[src/rtl/writeback_arbiter.sv]
// Arbitrates ALU and load writebacks onto the single register-bank write port.
// Same-cycle losers are buffered in an in-order FIFO; commit order always follows age.
module writeback_arbiter #(
  parameter int unsigned DEPTH = 4,
  parameter int unsigned PTR_W = 2
) (
  input  logic             clock,
  input  logic             reset,
  input  logic             alu_valid,
  input  logic [4:0]       alu_addr,
  input  logic [31:0]      alu_data,
  input  logic             mem_valid,
  input  logic [4:0]       mem_addr,
  input  logic [31:0]      mem_data,
  input  logic [4:0]       qa,
  input  logic [4:0]       qb,
  output logic             enc,
  output logic [4:0]       addrc,
  output logic [31:0]      datac,
  output logic             pend_a,
  output logic             pend_b,
  output logic             stall,
  output logic             overflow,
  output logic [PTR_W:0]   count
);

  localparam int unsigned CntW = PTR_W + 1;

  logic [4:0]       fifo_addr_q [DEPTH];
  logic [31:0]      fifo_data_q [DEPTH];
  logic [PTR_W-1:0] rd_ptr_q, wr_ptr_q, wr_ptr_p1;
  logic [PTR_W:0]   count_q, count_d, space;
  logic             enc_q, overflow_q;
  logic [4:0]       addrc_q;
  logic [31:0]      datac_q;

  logic             mem_ok, alu_ok, head_ok;
  logic             sel_valid, pop;
  logic [4:0]       sel_addr, pa_addr, pb_addr;
  logic [31:0]      sel_data, pa_data, pb_data;
  logic             pa_v, pb_v, acc_a, acc_b, drop;
  logic [1:0]       n_push;

  // Writes to r0 are architecturally void, so they never enter the arbiter.
  assign mem_ok  = mem_valid && (mem_addr != 5'd0);
  assign alu_ok  = alu_valid && (alu_addr != 5'd0);
  assign head_ok = (count_q != '0);

  always_comb begin
    sel_valid = 1'b0;
    sel_addr  = '0;
    sel_data  = '0;
    pop       = 1'b0;
    pa_v      = 1'b0;
    pa_addr   = '0;
    pa_data   = '0;
    pb_v      = 1'b0;
    pb_addr   = alu_addr;
    pb_data   = alu_data;
    if (head_ok) begin
      sel_valid = 1'b1;
      sel_addr  = fifo_addr_q[rd_ptr_q];
      sel_data  = fifo_data_q[rd_ptr_q];
      pop       = 1'b1;
      pa_v      = mem_ok || alu_ok;
      pa_addr   = mem_ok ? mem_addr : alu_addr;
      pa_data   = mem_ok ? mem_data : alu_data;
      pb_v      = mem_ok && alu_ok;
    end else if (mem_ok) begin
      sel_valid = 1'b1;
      sel_addr  = mem_addr;
      sel_data  = mem_data;
      pa_v      = alu_ok;
      pa_addr   = alu_addr;
      pa_data   = alu_data;
    end else if (alu_ok) begin
      sel_valid = 1'b1;
      sel_addr  = alu_addr;
      sel_data  = alu_data;
    end
  end

  // Pushes are accepted in age order, so the youngest (alu) item is the first to be dropped.
  assign space     = CntW'(DEPTH) - count_q + CntW'(pop);
  assign acc_a     = pa_v && (space != '0);
  assign acc_b     = pb_v && (space >= CntW'(2));
  assign drop      = (pa_v && !acc_a) || (pb_v && !acc_b);
  assign n_push    = {1'b0, acc_a} + {1'b0, acc_b};
  assign count_d   = count_q - CntW'(pop) + CntW'(n_push);
  assign wr_ptr_p1 = wr_ptr_q + PTR_W'(1);

  always_ff @(posedge clock) begin
    if (reset) begin
      rd_ptr_q   <= '0;
      wr_ptr_q   <= '0;
      count_q    <= '0;
      enc_q      <= 1'b0;
      addrc_q    <= '0;
      datac_q    <= '0;
      overflow_q <= 1'b0;
    end else begin
      rd_ptr_q   <= rd_ptr_q + PTR_W'(pop);
      wr_ptr_q   <= wr_ptr_q + PTR_W'(n_push);
      count_q    <= count_d;
      enc_q      <= sel_valid;
      overflow_q <= overflow_q || drop;
      if (sel_valid) begin
        addrc_q <= sel_addr;
        datac_q <= sel_data;
      end
    end
  end

  always_ff @(posedge clock) begin
    if (acc_a) begin
      fifo_addr_q[wr_ptr_q] <= pa_addr;
      fifo_data_q[wr_ptr_q] <= pa_data;
    end
    if (acc_b) begin
      fifo_addr_q[wr_ptr_p1] <= pb_addr;
      fifo_data_q[wr_ptr_p1] <= pb_data;
    end
  end

  // The committing write counts as pending: the bank returns the old value on that edge.
  always_comb begin
    logic [PTR_W-1:0] offset;
    pend_a = 1'b0;
    pend_b = 1'b0;
    for (int unsigned i = 0; i < DEPTH; i++) begin
      offset = PTR_W'(i) - rd_ptr_q;
      if ({1'b0, offset} < count_q) begin
        if (fifo_addr_q[i] == qa) pend_a = 1'b1;
        if (fifo_addr_q[i] == qb) pend_b = 1'b1;
      end
    end
    if ((mem_ok && mem_addr == qa) || (alu_ok && alu_addr == qa) || (enc_q && addrc_q == qa)) begin
      pend_a = 1'b1;
    end
    if ((mem_ok && mem_addr == qb) || (alu_ok && alu_addr == qb) || (enc_q && addrc_q == qb)) begin
      pend_b = 1'b1;
    end
    if (qa == 5'd0) pend_a = 1'b0;
    if (qb == 5'd0) pend_b = 1'b0;
  end

  assign enc      = enc_q;
  assign addrc    = addrc_q;
  assign datac    = datac_q;
  assign overflow = overflow_q;
  assign count    = count_q;
  assign stall    = (count_q >= CntW'(DEPTH - 1));

endmodule

[config.mk]
export PLATFORM = asap7
export DESIGN_NAME = writeback_arbiter
export DESIGN_NICKNAME = d
export VERILOG_FILES = /design/src/rtl/writeback_arbiter.sv
export SDC_FILE = /design/constraint.sdc
export NUM_CORES = 1
export LEC_CHECK = 0
export BUFFER_PORTS_ARGS = -buffer_cell BUFx2_ASAP7_75t_R
export CORE_MARGIN = 1
export CORE_UTILIZATION = 55
export CORNER = TC
export DETAILED_ROUTE_END_ITERATION = 8
export PLACE_DENSITY = 0.76
export SETUP_SLACK_MARGIN = 50.0
export SKIP_CTS_REPAIR_TIMING = 1
export SLEW_MARGIN = 20
export SYNTH_ARGS = -nofsm -noshare
export SYNTH_HDL_FRONTEND = slang
export SYNTH_SLANG_ARGS = --single-unit
[constraint.sdc]
# times in ps, capacitances in fF
create_clock -name clock -period 890 [get_ports clock]
set_clock_uncertainty 5 [all_clocks]
set_input_delay 178 -clock clock [delete_from_list [all_inputs] [get_ports clock]]
set_output_delay 178 -clock clock [all_outputs]
set_load 5 [all_outputs]
# After elaboration in Yosys (flattened, before gate mapping)
# Memory sizes are Yosys's and may differ from the RTL's. A register that Yosys moved wholly into a read port is not among the register bits.
# Cells that the tools add are included.
# totals
latchBits	0
input_bits	88
rom_bits	0
ramBits	148
mem_count	2
out_inout_bits	45
ff_bits	46
# op_classes
n_shift	0
reduce_logical	28
n_eq_ne	14
add_sub_neg	12
bitwise_logic	0
muxes	45
n_lt_le_gt_ge	6
div_mod_pow	0
mul	0
# memory_table
name	words	word_bits	read_ports	rd_clocked_by_memory_dff	wr	line_no	rtl
fifo_data_q	4	32	1	1	2	30	logic [31:0] fifo_data_q [DEPTH];
fifo_addr_q	4	5	5	1	2	29	logic [4:0] fifo_addr_q [DEPTH];
# op_table
operator	n
32-bit 2-to-1 mux	6
5-bit == test	14
1-bit 2-to-1 mux	31
5-bit 2-to-1 mux	6
1-bit logical AND	13
2-bit by 3-bit < comparator with 1-bit output	4
5-bit logical NOT	2
5-bit nonzero test	2
1-bit logical OR	7
3-bit by 2-bit greater-or-equal comparator with 1-bit output (second input constant)	2
3-bit nonzero test	2
2-bit 2-to-1 mux	2
1-bit by 2-bit subtractor with 2-bit output (first input constant)	2
2-bit subtractor (first input constant)	2
3-bit by 1-bit adder with 3-bit output	1
3-bit by 2-bit adder with 3-bit output	1
3-bit by 1-bit subtractor with 3-bit output	1
3-bit subtractor (first input constant)	1
1-bit by 1-bit adder with 2-bit output	1
2-bit by 1-bit adder with 2-bit output	1
2-bit by 1-bit adder with 2-bit output (second input constant)	1
2-bit adder	1
1-bit logical NOT	2

# Logic depth before layout (Yosys ltp)
# Gate-level depths: netlist of the first run.
# logic_depth
ltp_word	11
depth_mapped	10
ltp_nobuf	7

# Least setup slack after synthesis of the first run
# Ideal clock, no wire load.
# synth_timing
path_kind	input -> output
startpoint	input mem_addr[4]
endpoint	output pend_b
n_path_buf	2
t_arrival_ps	388.0
t_required_ps	707.0
stages	6
setup_slack_ps	319.0
cell_sequence	OR5x1 BUFx3 AND2x2 BUFx2 AO221x1 OA31x2
# synth_via
elab_chain_len	7
word_cells_on_any_way	8
# synth_rtl
item	line_no	rtl
start, declared	13	input logic [4:0] mem_addr,
5-bit nonzero test	45	assign mem_ok = mem_valid && (mem_addr != 5'd0);
1-bit logical AND	45	
1-bit logical AND (*)	140	if ((mem_ok && mem_addr == qb) || (alu_ok && alu_addr == qb) || (enc_q && addrc_q == qb)) begin
1-bit logical OR (*) (2 in series)	140	
1-bit 2-to-1 mux (*)	140	
1-bit 2-to-1 mux (*)	144	if (qb == 5'd0) pend_b = 1'b0;
end, declared	21	output logic pend_b,
# Mark *: on every way between the ends. The rest lies on a longest branch, timed or not.

# Worst setup path in the final report of the first run
# Ends and elaborated chain as after synthesis.

==> impl_metrics.py, run 1 <==
metrics = {
    "outcome": {
        "outcome": "complete, no violations",
    },
    "yosys": {
        "yosysWarningCount": 1,
        "synth_fp_nets": 1609,
        "synth_cell_type_count": 40,
        "ys_seq_elements": 194,
        "synthArstFlopShare_pct": 0,
        "seq_area_frac_synth_pct": 29.18,
        "synth_common_cells": "DFFHQNx1 (194), INVx1 (162), BUFx2 (125), NAND2x1 (118), OA21x2 (88)",
        "syn_inst": 1520,
        "yosys.area.top_type_share_pct": 29.18,
        "avgSynthCellArea_sq_um": 0.1275,
        "syn-cell-area_sq_um": 193.8,
        "yosysMostFrequentCell": "DFFHQNx1",
        "yosys-top-cells-area": "DFFHQNx1 (29%), OA31x2 (8.3%), NAND2x1 (5.3%)",
        "synth_ff_type": "DFFHQNx1",
        "yosysTopAreaCell": "DFFHQNx1",
    },
    "timing": {
        "setup-tns-final_ps": 0,
        "fin_crit_sh_pct": 73.04,
        "fmax_mhz": 1538,
        "tightest_slew_ps": 243.5,
        "period_needed_ps": 650.0,
        "rsz0062_at_grt": "no",
        "final-setup-viol-count": 0,
        "finalHoldViolCount": 0,
        "timing.slew.headroom_pct": 23.90,
        "maxSlewViolCount": 0,
    },
    "die": {
        "initial_core_util_pct": 55.53,
        "fp.coreArea_sq_um": 349.1,
        "die_y_um": 20.77,
        "die_w_um": 20.77,
        "die-area_sq_um": 431.5,
        "io_pins": 133,
        "fp-row-count": 69,
    },
    "worst_setup_path": {
        "critPathCaptureType": "output port",
        "cp-start-kind": "input pin",
        "crit_required_ps": 707,
        "reg2reg_from": "count[1]",
        "cp_data_arrival_time_ps": 467,
        "path_class": "input pin to output port",
        "critPathMaxFanout": 35,
        "startpoint": "mem_addr[4]",
    },
    "drt": {
        "ant_nets": 0,
        "drtIter0Drc": 379,
        "avgViaCountPerCell": 8.792,
        "drt_drc_violations_left": 0,
        "drtPass1Iterations": 4,
        "routedLengthm2_um": 1595,
        "vias": 14859,
        "m3WireLength_um": 2437,
        "drt_wl_total_um": 4699,
        "routedWlPerCell_um": 2.780,
        "routed-wl-m4_um": 546,
    },
    "clock_network": {
        "path_clk_slew_ps": 20,
        "cts_sinks": 194,
        "clk_path_buf_depth": 2,
        "cts_root_buffer": "BUFx4",
        "numCtsBuffers": 17,
        "htree_levels": 4,
        "cts_tree": "done",
        "clk_latency_ps": 89,
    },
    "power": {
        "total_power_uw": 1725,
        "power.density_mw_per_mm2": 8542,
        "power.leakage_uw": 0.1571,
        "ir_drop_v": 0.003477,
    },
    "placed_design": {
        "io_buffers": 132,
        "gp_congestion": 0.5963,
        "dp_hpwl_um": 2756,
    },
    "global_route": {
        "grt-ovfl-total": 0,
        "grt_pass1_vias": 13543,
        "grt.total_usage_pct": 12.91,
        "grt_pass1_wl_um": 7062,
        "grt_max_degree": 74,
    },
    "run": {
        "drv_cap": 0,
    },
    "layout": {
        "drive_gt1_share_pct": 36.21,
        "antennaDiodeCount": 0,
        "area_delta_synth_final_pct": 4.182,
        "nFillCells": 1879,
        "nNetsFinal": 1628,
    },
    "worst_hold_path": {
        "hp-start": "fifo_data_q[2][0]",
        "hp-class": "register to register",
    },
}
[cell families (layout without fill, tap and decap cells)]
group	count (synthesis)	count (layout)	synth area share, %
buf+inv	315	347	10.51
fa+ha+maj	2	2	0.1730
simple gates	369	369	17.18
compound gates	571	571	37.25
xor+xnor	69	69	5.709
flops	194	194	29.18
[sequential cells by signal, indices dropped and copies added, names as in the netlist]
register	cells
fifo_data_q	128
count	3
rd_ptr_q	2
overflow	1
enc	1
datac	32
wr_ptr_q	2
addrc	5
fifo_addr_q	20
[report_power, final]
group	internal, uW	switching (uW)	total, uW	leakage [uW]
Clock	104	107	211	0.00758
Combinational	466	454	920	0.105
Sequential	498	96.3	594	0.0444
[critical path: stages]
cell and delay (ps):
BUFx2 23, OR5x1 84, AND2x2 72, AO221x1 54, OA31x2 26, BUFx2 28
[through the flow]
step | hold WS [ps] | worst slack, ps | std cells | area, sq um | utilization, %
after global routing | 50.36 | 222.9 | 1690 | 201.9 | 57.85
after detailed placement | 48.96 | 232.3 | 1658 | 196.2 | 56.22
after CTS | 48.98 | 232.2 | 1690 | 201.9 | 57.85
final | 48.91 | 240.0 | 1690 | 201.9 | 57.85
after global placement | 48.47 | 236.1 | 1658 | 196.2 | 56.22
after floorplan | 47.21 | 319.0 | 1520 | 193.8 | -
[cell type report]
type | instances | area [sq um] | share of cell area [%]
Sequential cell | 194 | 56.60 | 28.03
Inverter | 162 | 7.086 | 3.509
Clock buffer | 21 | 4.155 | 2.058
Multi-Input combinational cell | 1011 | 116.9 | 57.89
Clock inverter | 11 | 1.545 | 0.7653
Tap cell | 138 | 4.024 | 1.993
Timing Repair Buffer | 153 | 11.63 | 5.761
[path summary, 6_finish.rpt]
| check | end | slack (ps) | depth (start not counted) |
|---|---|---|---|
| max | pend_b | 240 | 6 |
| min | fifo_data_q[2][0] | 49 | 1 |
| max reg2reg | fifo_data_q[3][2] | 290 | 6 |
| min reg2reg | fifo_data_q[2][0] | 49 | 1 |
[placed cells by master (no fill, tap or decap), types with 2 or more instances in the layout]
cell type,instances
OR3x1,77
BUFx2,134
NOR2x1,78
INVx6,3
AND2x2,51
AO22x1,40
OR2x2,5
XNOR2x2,36
DFFHQNx1,193
OR4x1,2
AOI21x1,85
AO21x1,85
AND3x1,7
OA21x2,88
OAI21x1,3
INVx3,3
NOR2x2,2
XOR2x2,33
AO221x1,34
INVx5,3
NAND2x1,118
OR5x1,10
NAND2x2,2
AO32x1,76
INVx1,162
BUFx10,17
OA211x2,81
OA31x2,74
AND5x1,7
BUFx3,18
BUFx6f,3
AND4x1,7
[per-layer routing]
layer	up-vias	share of wire [%]	track usage, %
M1	5443	-	-
M6	0	0	0
M2	8183	34	28.38
M4	126	12	2.336
M3	1107	52	28.72
M5	0	2.6	2.642
M7	-	0	0
Power figures use the tool's default switching activity.
==> run 2, diff against run 1 <==
PLACE_DENSITY = 0.79   (was 0.76)
clock period = 530 ps   (was 890 ps; I/O delays follow)
==> run 2 against run 1 <==
Net effect:
- utilization up 0.51 points
- die area unchanged
- final cell count up 0.77%
- non-clock buffer count up 13
- worst hold slack worse by 23 ps
- power up 69%
- combinational power up 71%
- sequential share of layout area down 0.23 points
- wire length up 0.72%
- critical path depth unchanged
- critical path type is now register to output port
- largest power group unchanged
- highest routed layer is now M7
==> impl_metrics.py, run 2 (synthesized netlist as in run 1, its figures left out) <==
metrics = {
    "power": {
        "p_comb_share_pct": 54.0,
        "ir_drop_v": 0.005275,
        "power.density_mw_per_mm2": 14280,
        "power.leakage_uw": 0.1609,
        "switching_power_uw": 1109,
        "p_clk_share_pct": 12.1,
        "power.internal_uw": 1801,
        "total_power_uw": 2910,
        "switching_share_pct": 38.11,
        "p_seq_share_pct": 33.9,
    },
    "drt": {
        "ant_nets": 0,
        "avgViaCountPerCell": 8.900,
        "drt_drc_violations_left": 0,
        "drt_wl_total_um": 4733,
        "drtIter0Drc": 415,
        "routedWlPerCell_um": 2.779,
        "vias": 15157,
        "drtPass1Iterations": 5,
    },
    "worst_setup_path": {
        "cp_data_arrival_time_ps": 370,
        "slowest_stage": "DFFHQNx2",
        "cp-start-kind": "register",
        "max_stage_delay_ps": 93,
        "cp_cell_sequence": "OR3x1, AO22x1, OA22x2, OA211x2, AOI21x1, BUFx2",
        "crit_required_ps": 419,
        "critPathMaxFanout": 14,
        "path_class": "register to output port",
        "critPathCaptureType": "output port",
    },
    "layout": {
        "top_register": "fifo_data_q",
        "area_delta_synth_final_pct": 5.107,
        "layout_common_cells": "DFFHQNx1 (190), INVx1 (161), BUFx2 (133), NAND2x1 (118), OA21x2 (88)",
        "drive_gt1_share_pct": 37.00,
        "stdcell_area_sq_um": 203.7,
        "fin_util_pct": 58.36,
        "final_common_cell": "DFFHQNx1",
        "nNetsFinal": 1641,
        "largest_reg_flops": 128,
        "layout.cells.non_filler": 1703,
        "antennaDiodeCount": 0,
    },
    "timing": {
        "timing.slew.headroom_pct": 35.27,
        "fmax_mhz": 2078,
        "tightest_slew_ps": 207.2,
        "fin_crit_sh_pct": 90.81,
        "period_needed_ps": 481.3,
        "setup-tns-final_ps": 0,
        "finalHoldViolCount": 0,
        "final-setup-viol-count": 0,
        "rsz0062_at_grt": "yes",
        "maxSlewViolCount": 0,
    },
    "global_route": {
        "grt-ovfl-total": 0,
        "grt_max_degree": 152,
        "grt.total_usage_pct": 12.92,
        "grt_pass1_wl_um": 7105,
        "grt_pass1_vias": 13683,
    },
    "die": {
        "die_w_um": 20.77,
        "fp.coreArea_sq_um": 349.1,
        "die_y_um": 20.77,
        "die-area_sq_um": 431.5,
        "fp-row-count": 69,
        "initial_core_util_pct": 55.53,
        "io_pins": 133,
    },
    "worst_hold_path": {
        "hp-class": "input pin to register",
    },
    "clock_network": {
        "cts_root_buffer": "BUFx4",
        "cts_tree": "done",
        "clk_latency_ps": 88,
        "cts_sinks": 194,
        "path_clk_slew_ps": 19,
        "numCtsBuffers": 17,
        "clk_path_buf_depth": 2,
        "htree_levels": 4,
    },
    "placed_design": {
        "dp_hpwl_um": 2865,
        "place_area_sq_um": 198.0,
        "gp_congestion": 0.6158,
        "io_buffers": 132,
        "dp.cells": 1671,
    },
    "run": {
        "drv_cap": 0,
    },
    "outcome": {
        "outcome": "complete, no violations",
    },
}
## run 2: worst paths after layout
kind / from / to / slack [ps] / cells past startpoint
setup reg to reg: count[1] / fifo_data_q[2][29] / 105 / 7
hold / removal: reset / enc / 26 / 2
setup / recovery: count[1] / pend_a / 49 / 6
hold reg to reg: fifo_data_q[2][1] / fifo_data_q[2][1] / 48 / 1
## run 2: per-stage QoR
step           hold slack (ps)  worst slack (ps)
3_5_place_dp             48.89             53.78
6_report                 25.53             48.71
4_1_cts                  23.61             37.98
5_1_grt                  21.53             41.27
3_3_place_gp             48.48             57.67
2_1_floorplan            47.21             103.0
## run 2: cell type report
cell class | count | area [sq um]
Tap cell | 138 | 4.024
Clock buffer | 21 | 4.112
Multi-Input combinational cell | 1011 | 116.9
Clock inverter | 11 | 1.545
Inverter | 162 | 7.100
Fill cell | 1760 | 145.3
Sequential cell | 194 | 56.64
Timing Repair Buffer | 166 | 13.41
## run 2: critical path: cells and delay by family, from the launching register on
family,cells,cell delay (ps)
AOI/OAI and AO/OA,4,116
buffers and inverters,1,28
DFF,1,93
and+or+nand+nor,1,41
## run 2: power groups by stage
stage,Clock [uW],Sequential [uW],Combinational (uW)
5_1_grt,363,998,1630
3_5_place_dp,0,1000,1550
4_1_cts,352,986,1560
2_1_floorplan,0,975,1400
3_3_place_gp,0,1000,1530
6_report,352,987,1570
## run 2: layer usage
| metal | vias to the layer above | global-route usage (%) | wire [um] |
|---|---|---|---|
| M7 | - | 0.05219 | 1 |
| M6 | 2 | 0.01455 | 0 |
| M5 | 4 | 2.351 | 111 |
| M4 | 148 | 3.040 | 686 |
| M3 | 1271 | 28.30 | 2435 |
| M2 | 8263 | 28.49 | 1497 |
| M1 | 5469 | - | - |
==> run 3, diff against run 2 <==
CELL_PAD_IN_SITES_DETAIL_PLACEMENT = 1   (was not set)
CELL_PAD_IN_SITES_GLOBAL_PLACEMENT = 2   (was not set)
CORE_UTILIZATION = 44   (was 55)
CTS_BUF_LIST = BUFx2_ASAP7_75t_R   (was not set)
PLACE_DENSITY = 0.89   (was 0.79)
clock period = 600 ps   (was 530 ps; I/O delays follow)
==> run 3 against run 2 <==
Net effect:
- power is 15% lower
- global-route usage is 1.0 points lower
- setup slack better by 26 ps
- final area is 1.0% lower
- final cell count is 0.70% higher
- clock power is 44% lower
- count of clock-buffer cells in the layout is 4 lower
- wire length is 11% higher
- combinational power is 11% lower
- register-to-register slack better by 53 ps
- non-clock buffer count is 4 lower
- critical path type unchanged
- highest routed layer is now M5
==> impl_metrics.py, run 3 (synthesized netlist as in run 1, its figures left out) <==
metrics = {
    "worst_setup_path": {
        "startpoint": "count[0]",
        "r2r_cells": 7,
        "cp_data_arrival_time_ps": 401,
        "cp_cell_sequence": "OR3x1, AO22x1, OA22x2, OA211x2, AOI21x1, BUFx2",
        "path_class": "register to output port",
        "critPathCaptureType": "output port",
        "r2r_end": "fifo_data_q[3][11]",
        "cp-start-kind": "register",
        "slowest_stage": "DFFHQNx1",
        "rrSetupSlack_ps": 158,
        "crit_required_ps": 475,
        "critPathMaxFanout": 13,
        "cp-endpoint": "pend_a",
        "reg2reg_from": "count[0]",
        "max_stage_delay_ps": 105,
    },
    "die": {
        "die-area_sq_um": 528.5,
        "die_y_um": 22.99,
        "io_pins": 133,
        "fp-row-count": 77,
        "die_w_um": 22.99,
        "fp.coreArea_sq_um": 435.6,
        "initial_core_util_pct": 44.50,
    },
    "layout": {
        "final_common_cell": "DFFHQNx1",
        "antennaDiodeCount": 0,
        "largest_reg_flops": 128,
        "layout_common_cells": "DFFHQNx1 (192), INVx1 (161), BUFx2 (149), NAND2x1 (118), OA21x2 (88)",
        "layout.cells.non_filler": 1715,
        "top_register": "fifo_data_q",
        "drive_gt1_share_pct": 36.71,
        "nNetsFinal": 1637,
        "area_delta_synth_final_pct": 4.024,
    },
    "power": {
        "p_comb_share_pct": 56.8,
        "p_clk_share_pct": 7.9,
        "power.internal_uw": 1483,
        "power.density_mw_per_mm2": 12220,
        "switching_share_pct": 39.81,
        "power.leakage_uw": 0.1564,
        "ir_drop_v": 0.003358,
        "p_seq_share_pct": 35.2,
        "switching_power_uw": 980.6,
    },
    "drt": {
        "routedWlPerCell_um": 3.050,
        "routedLengthm2_um": 1970,
        "vias": 14998,
        "highest-signal-layer": "M5",
        "drt_drc_violations_left": 0,
        "avgViaCountPerCell": 8.745,
        "m3WireLength_um": 2662,
        "drtPass1Iterations": 4,
        "routed-wl-m4_um": 479,
        "ant_nets": 0,
        "drt_wl_total_um": 5231,
        "drtIter0Drc": 392,
    },
    "global_route": {
        "grt_pass1_vias": 14007,
        "grt_pass1_wl_um": 7806,
        "grt_max_degree": 81,
        "grt.total_usage_pct": 11.88,
        "grt-ovfl-total": 0,
    },
    "timing": {
        "fmax_mhz": 1902,
        "timing.slew.headroom_pct": 20.93,
        "post-route-worst-setup-slack_ps": 74.23,
        "tightest_slew_ps": 253.0,
        "final-setup-viol-count": 0,
        "maxSlewViolCount": 0,
        "finalHoldViolCount": 0,
        "period_needed_ps": 525.8,
        "setup-tns-final_ps": 0,
        "whs_ps": 14.39,
        "fin_crit_sh_pct": 87.63,
        "rsz0062_at_grt": "no",
    },
    "worst_hold_path": {
        "whs_path_depth": 2,
        "hp-class": "input pin to register",
    },
    "clock_network": {
        "cts_sinks": 194,
        "clk_latency_ps": 105,
        "cts_root_buffer": "BUFx2",
        "htree_levels": 4,
        "cts_tree": "done",
        "clk_path_buf_depth": 2,
        "numCtsBuffers": 17,
        "path_clk_slew_ps": 54,
    },
    "placed_design": {
        "dp_hpwl_um": 3218,
        "place_ws_ps": 85.38,
        "dp.cells": 1681,
        "io_buffers": 132,
        "gp_congestion": 0.5819,
    },
    "outcome": {
        "outcome": "complete, no violations",
    },
    "run": {
        "drv_cap": 0,
    },
}
[run 3: worst min-delay path by stage]
stage                      startpoint                 to  slack [ps]
floorplan           fifo_data_q[2][0]  fifo_data_q[2][0]          47
global placement    fifo_data_q[2][3]  fifo_data_q[2][3]          48
detailed placement  fifo_data_q[2][3]  fifo_data_q[2][3]          49
CTS                             reset                enc           9
global route                    reset                enc        0.08
finish                          reset                enc          14
[run 3: routing by layer]
metal,track usage (%),up-vias
M3,25.07,884
M6,0,0
M7,0,-
M4,2.932,124
M2,26.98,8529
M1,-,5461
M5,2.527,0
[run 3: power by group through the flow]
stage / clock [uW] / combinational [uW] / sequential, uW
detailed placement: 0 / 1390 / 891
global placement: 0 / 1370 / 888
finish: 196 / 1400 / 868
CTS: 197 / 1390 / 869
global route: 209 / 1460 / 881
floorplan: 0 / 1240 / 861
[run 3: worst max-delay path: cells and delay by family (launching register included)]
family                 cells  cell delay, ps
AND/OR/NAND/NOR            1              46
AO/OA/AOI/OAI              4             116
flip-flops                 1             105
buffers and inverters      1              28
[run 3: per-stage QoR]
step,util [%],area [sq um],power (uW)
after floorplan,-,193.8,2102
after global placement,45.45,198.0,2258
after detailed placement,45.45,198.0,2278
after CTS,46.14,201.0,2456
after global routing,46.29,201.6,2551
final,46.29,201.6,2463
[run 3: final cells by class]
class | instances | area (sq um)
clock buffer | 17 | 1.239
fill | 2797 | 234.0
clock inverter | 15 | 1.764
inverter | 162 | 7.100
multi-input combinational | 1011 | 116.9
timing repair buffer | 162 | 13.53
sequential | 194 | 56.61
tap | 154 | 4.491
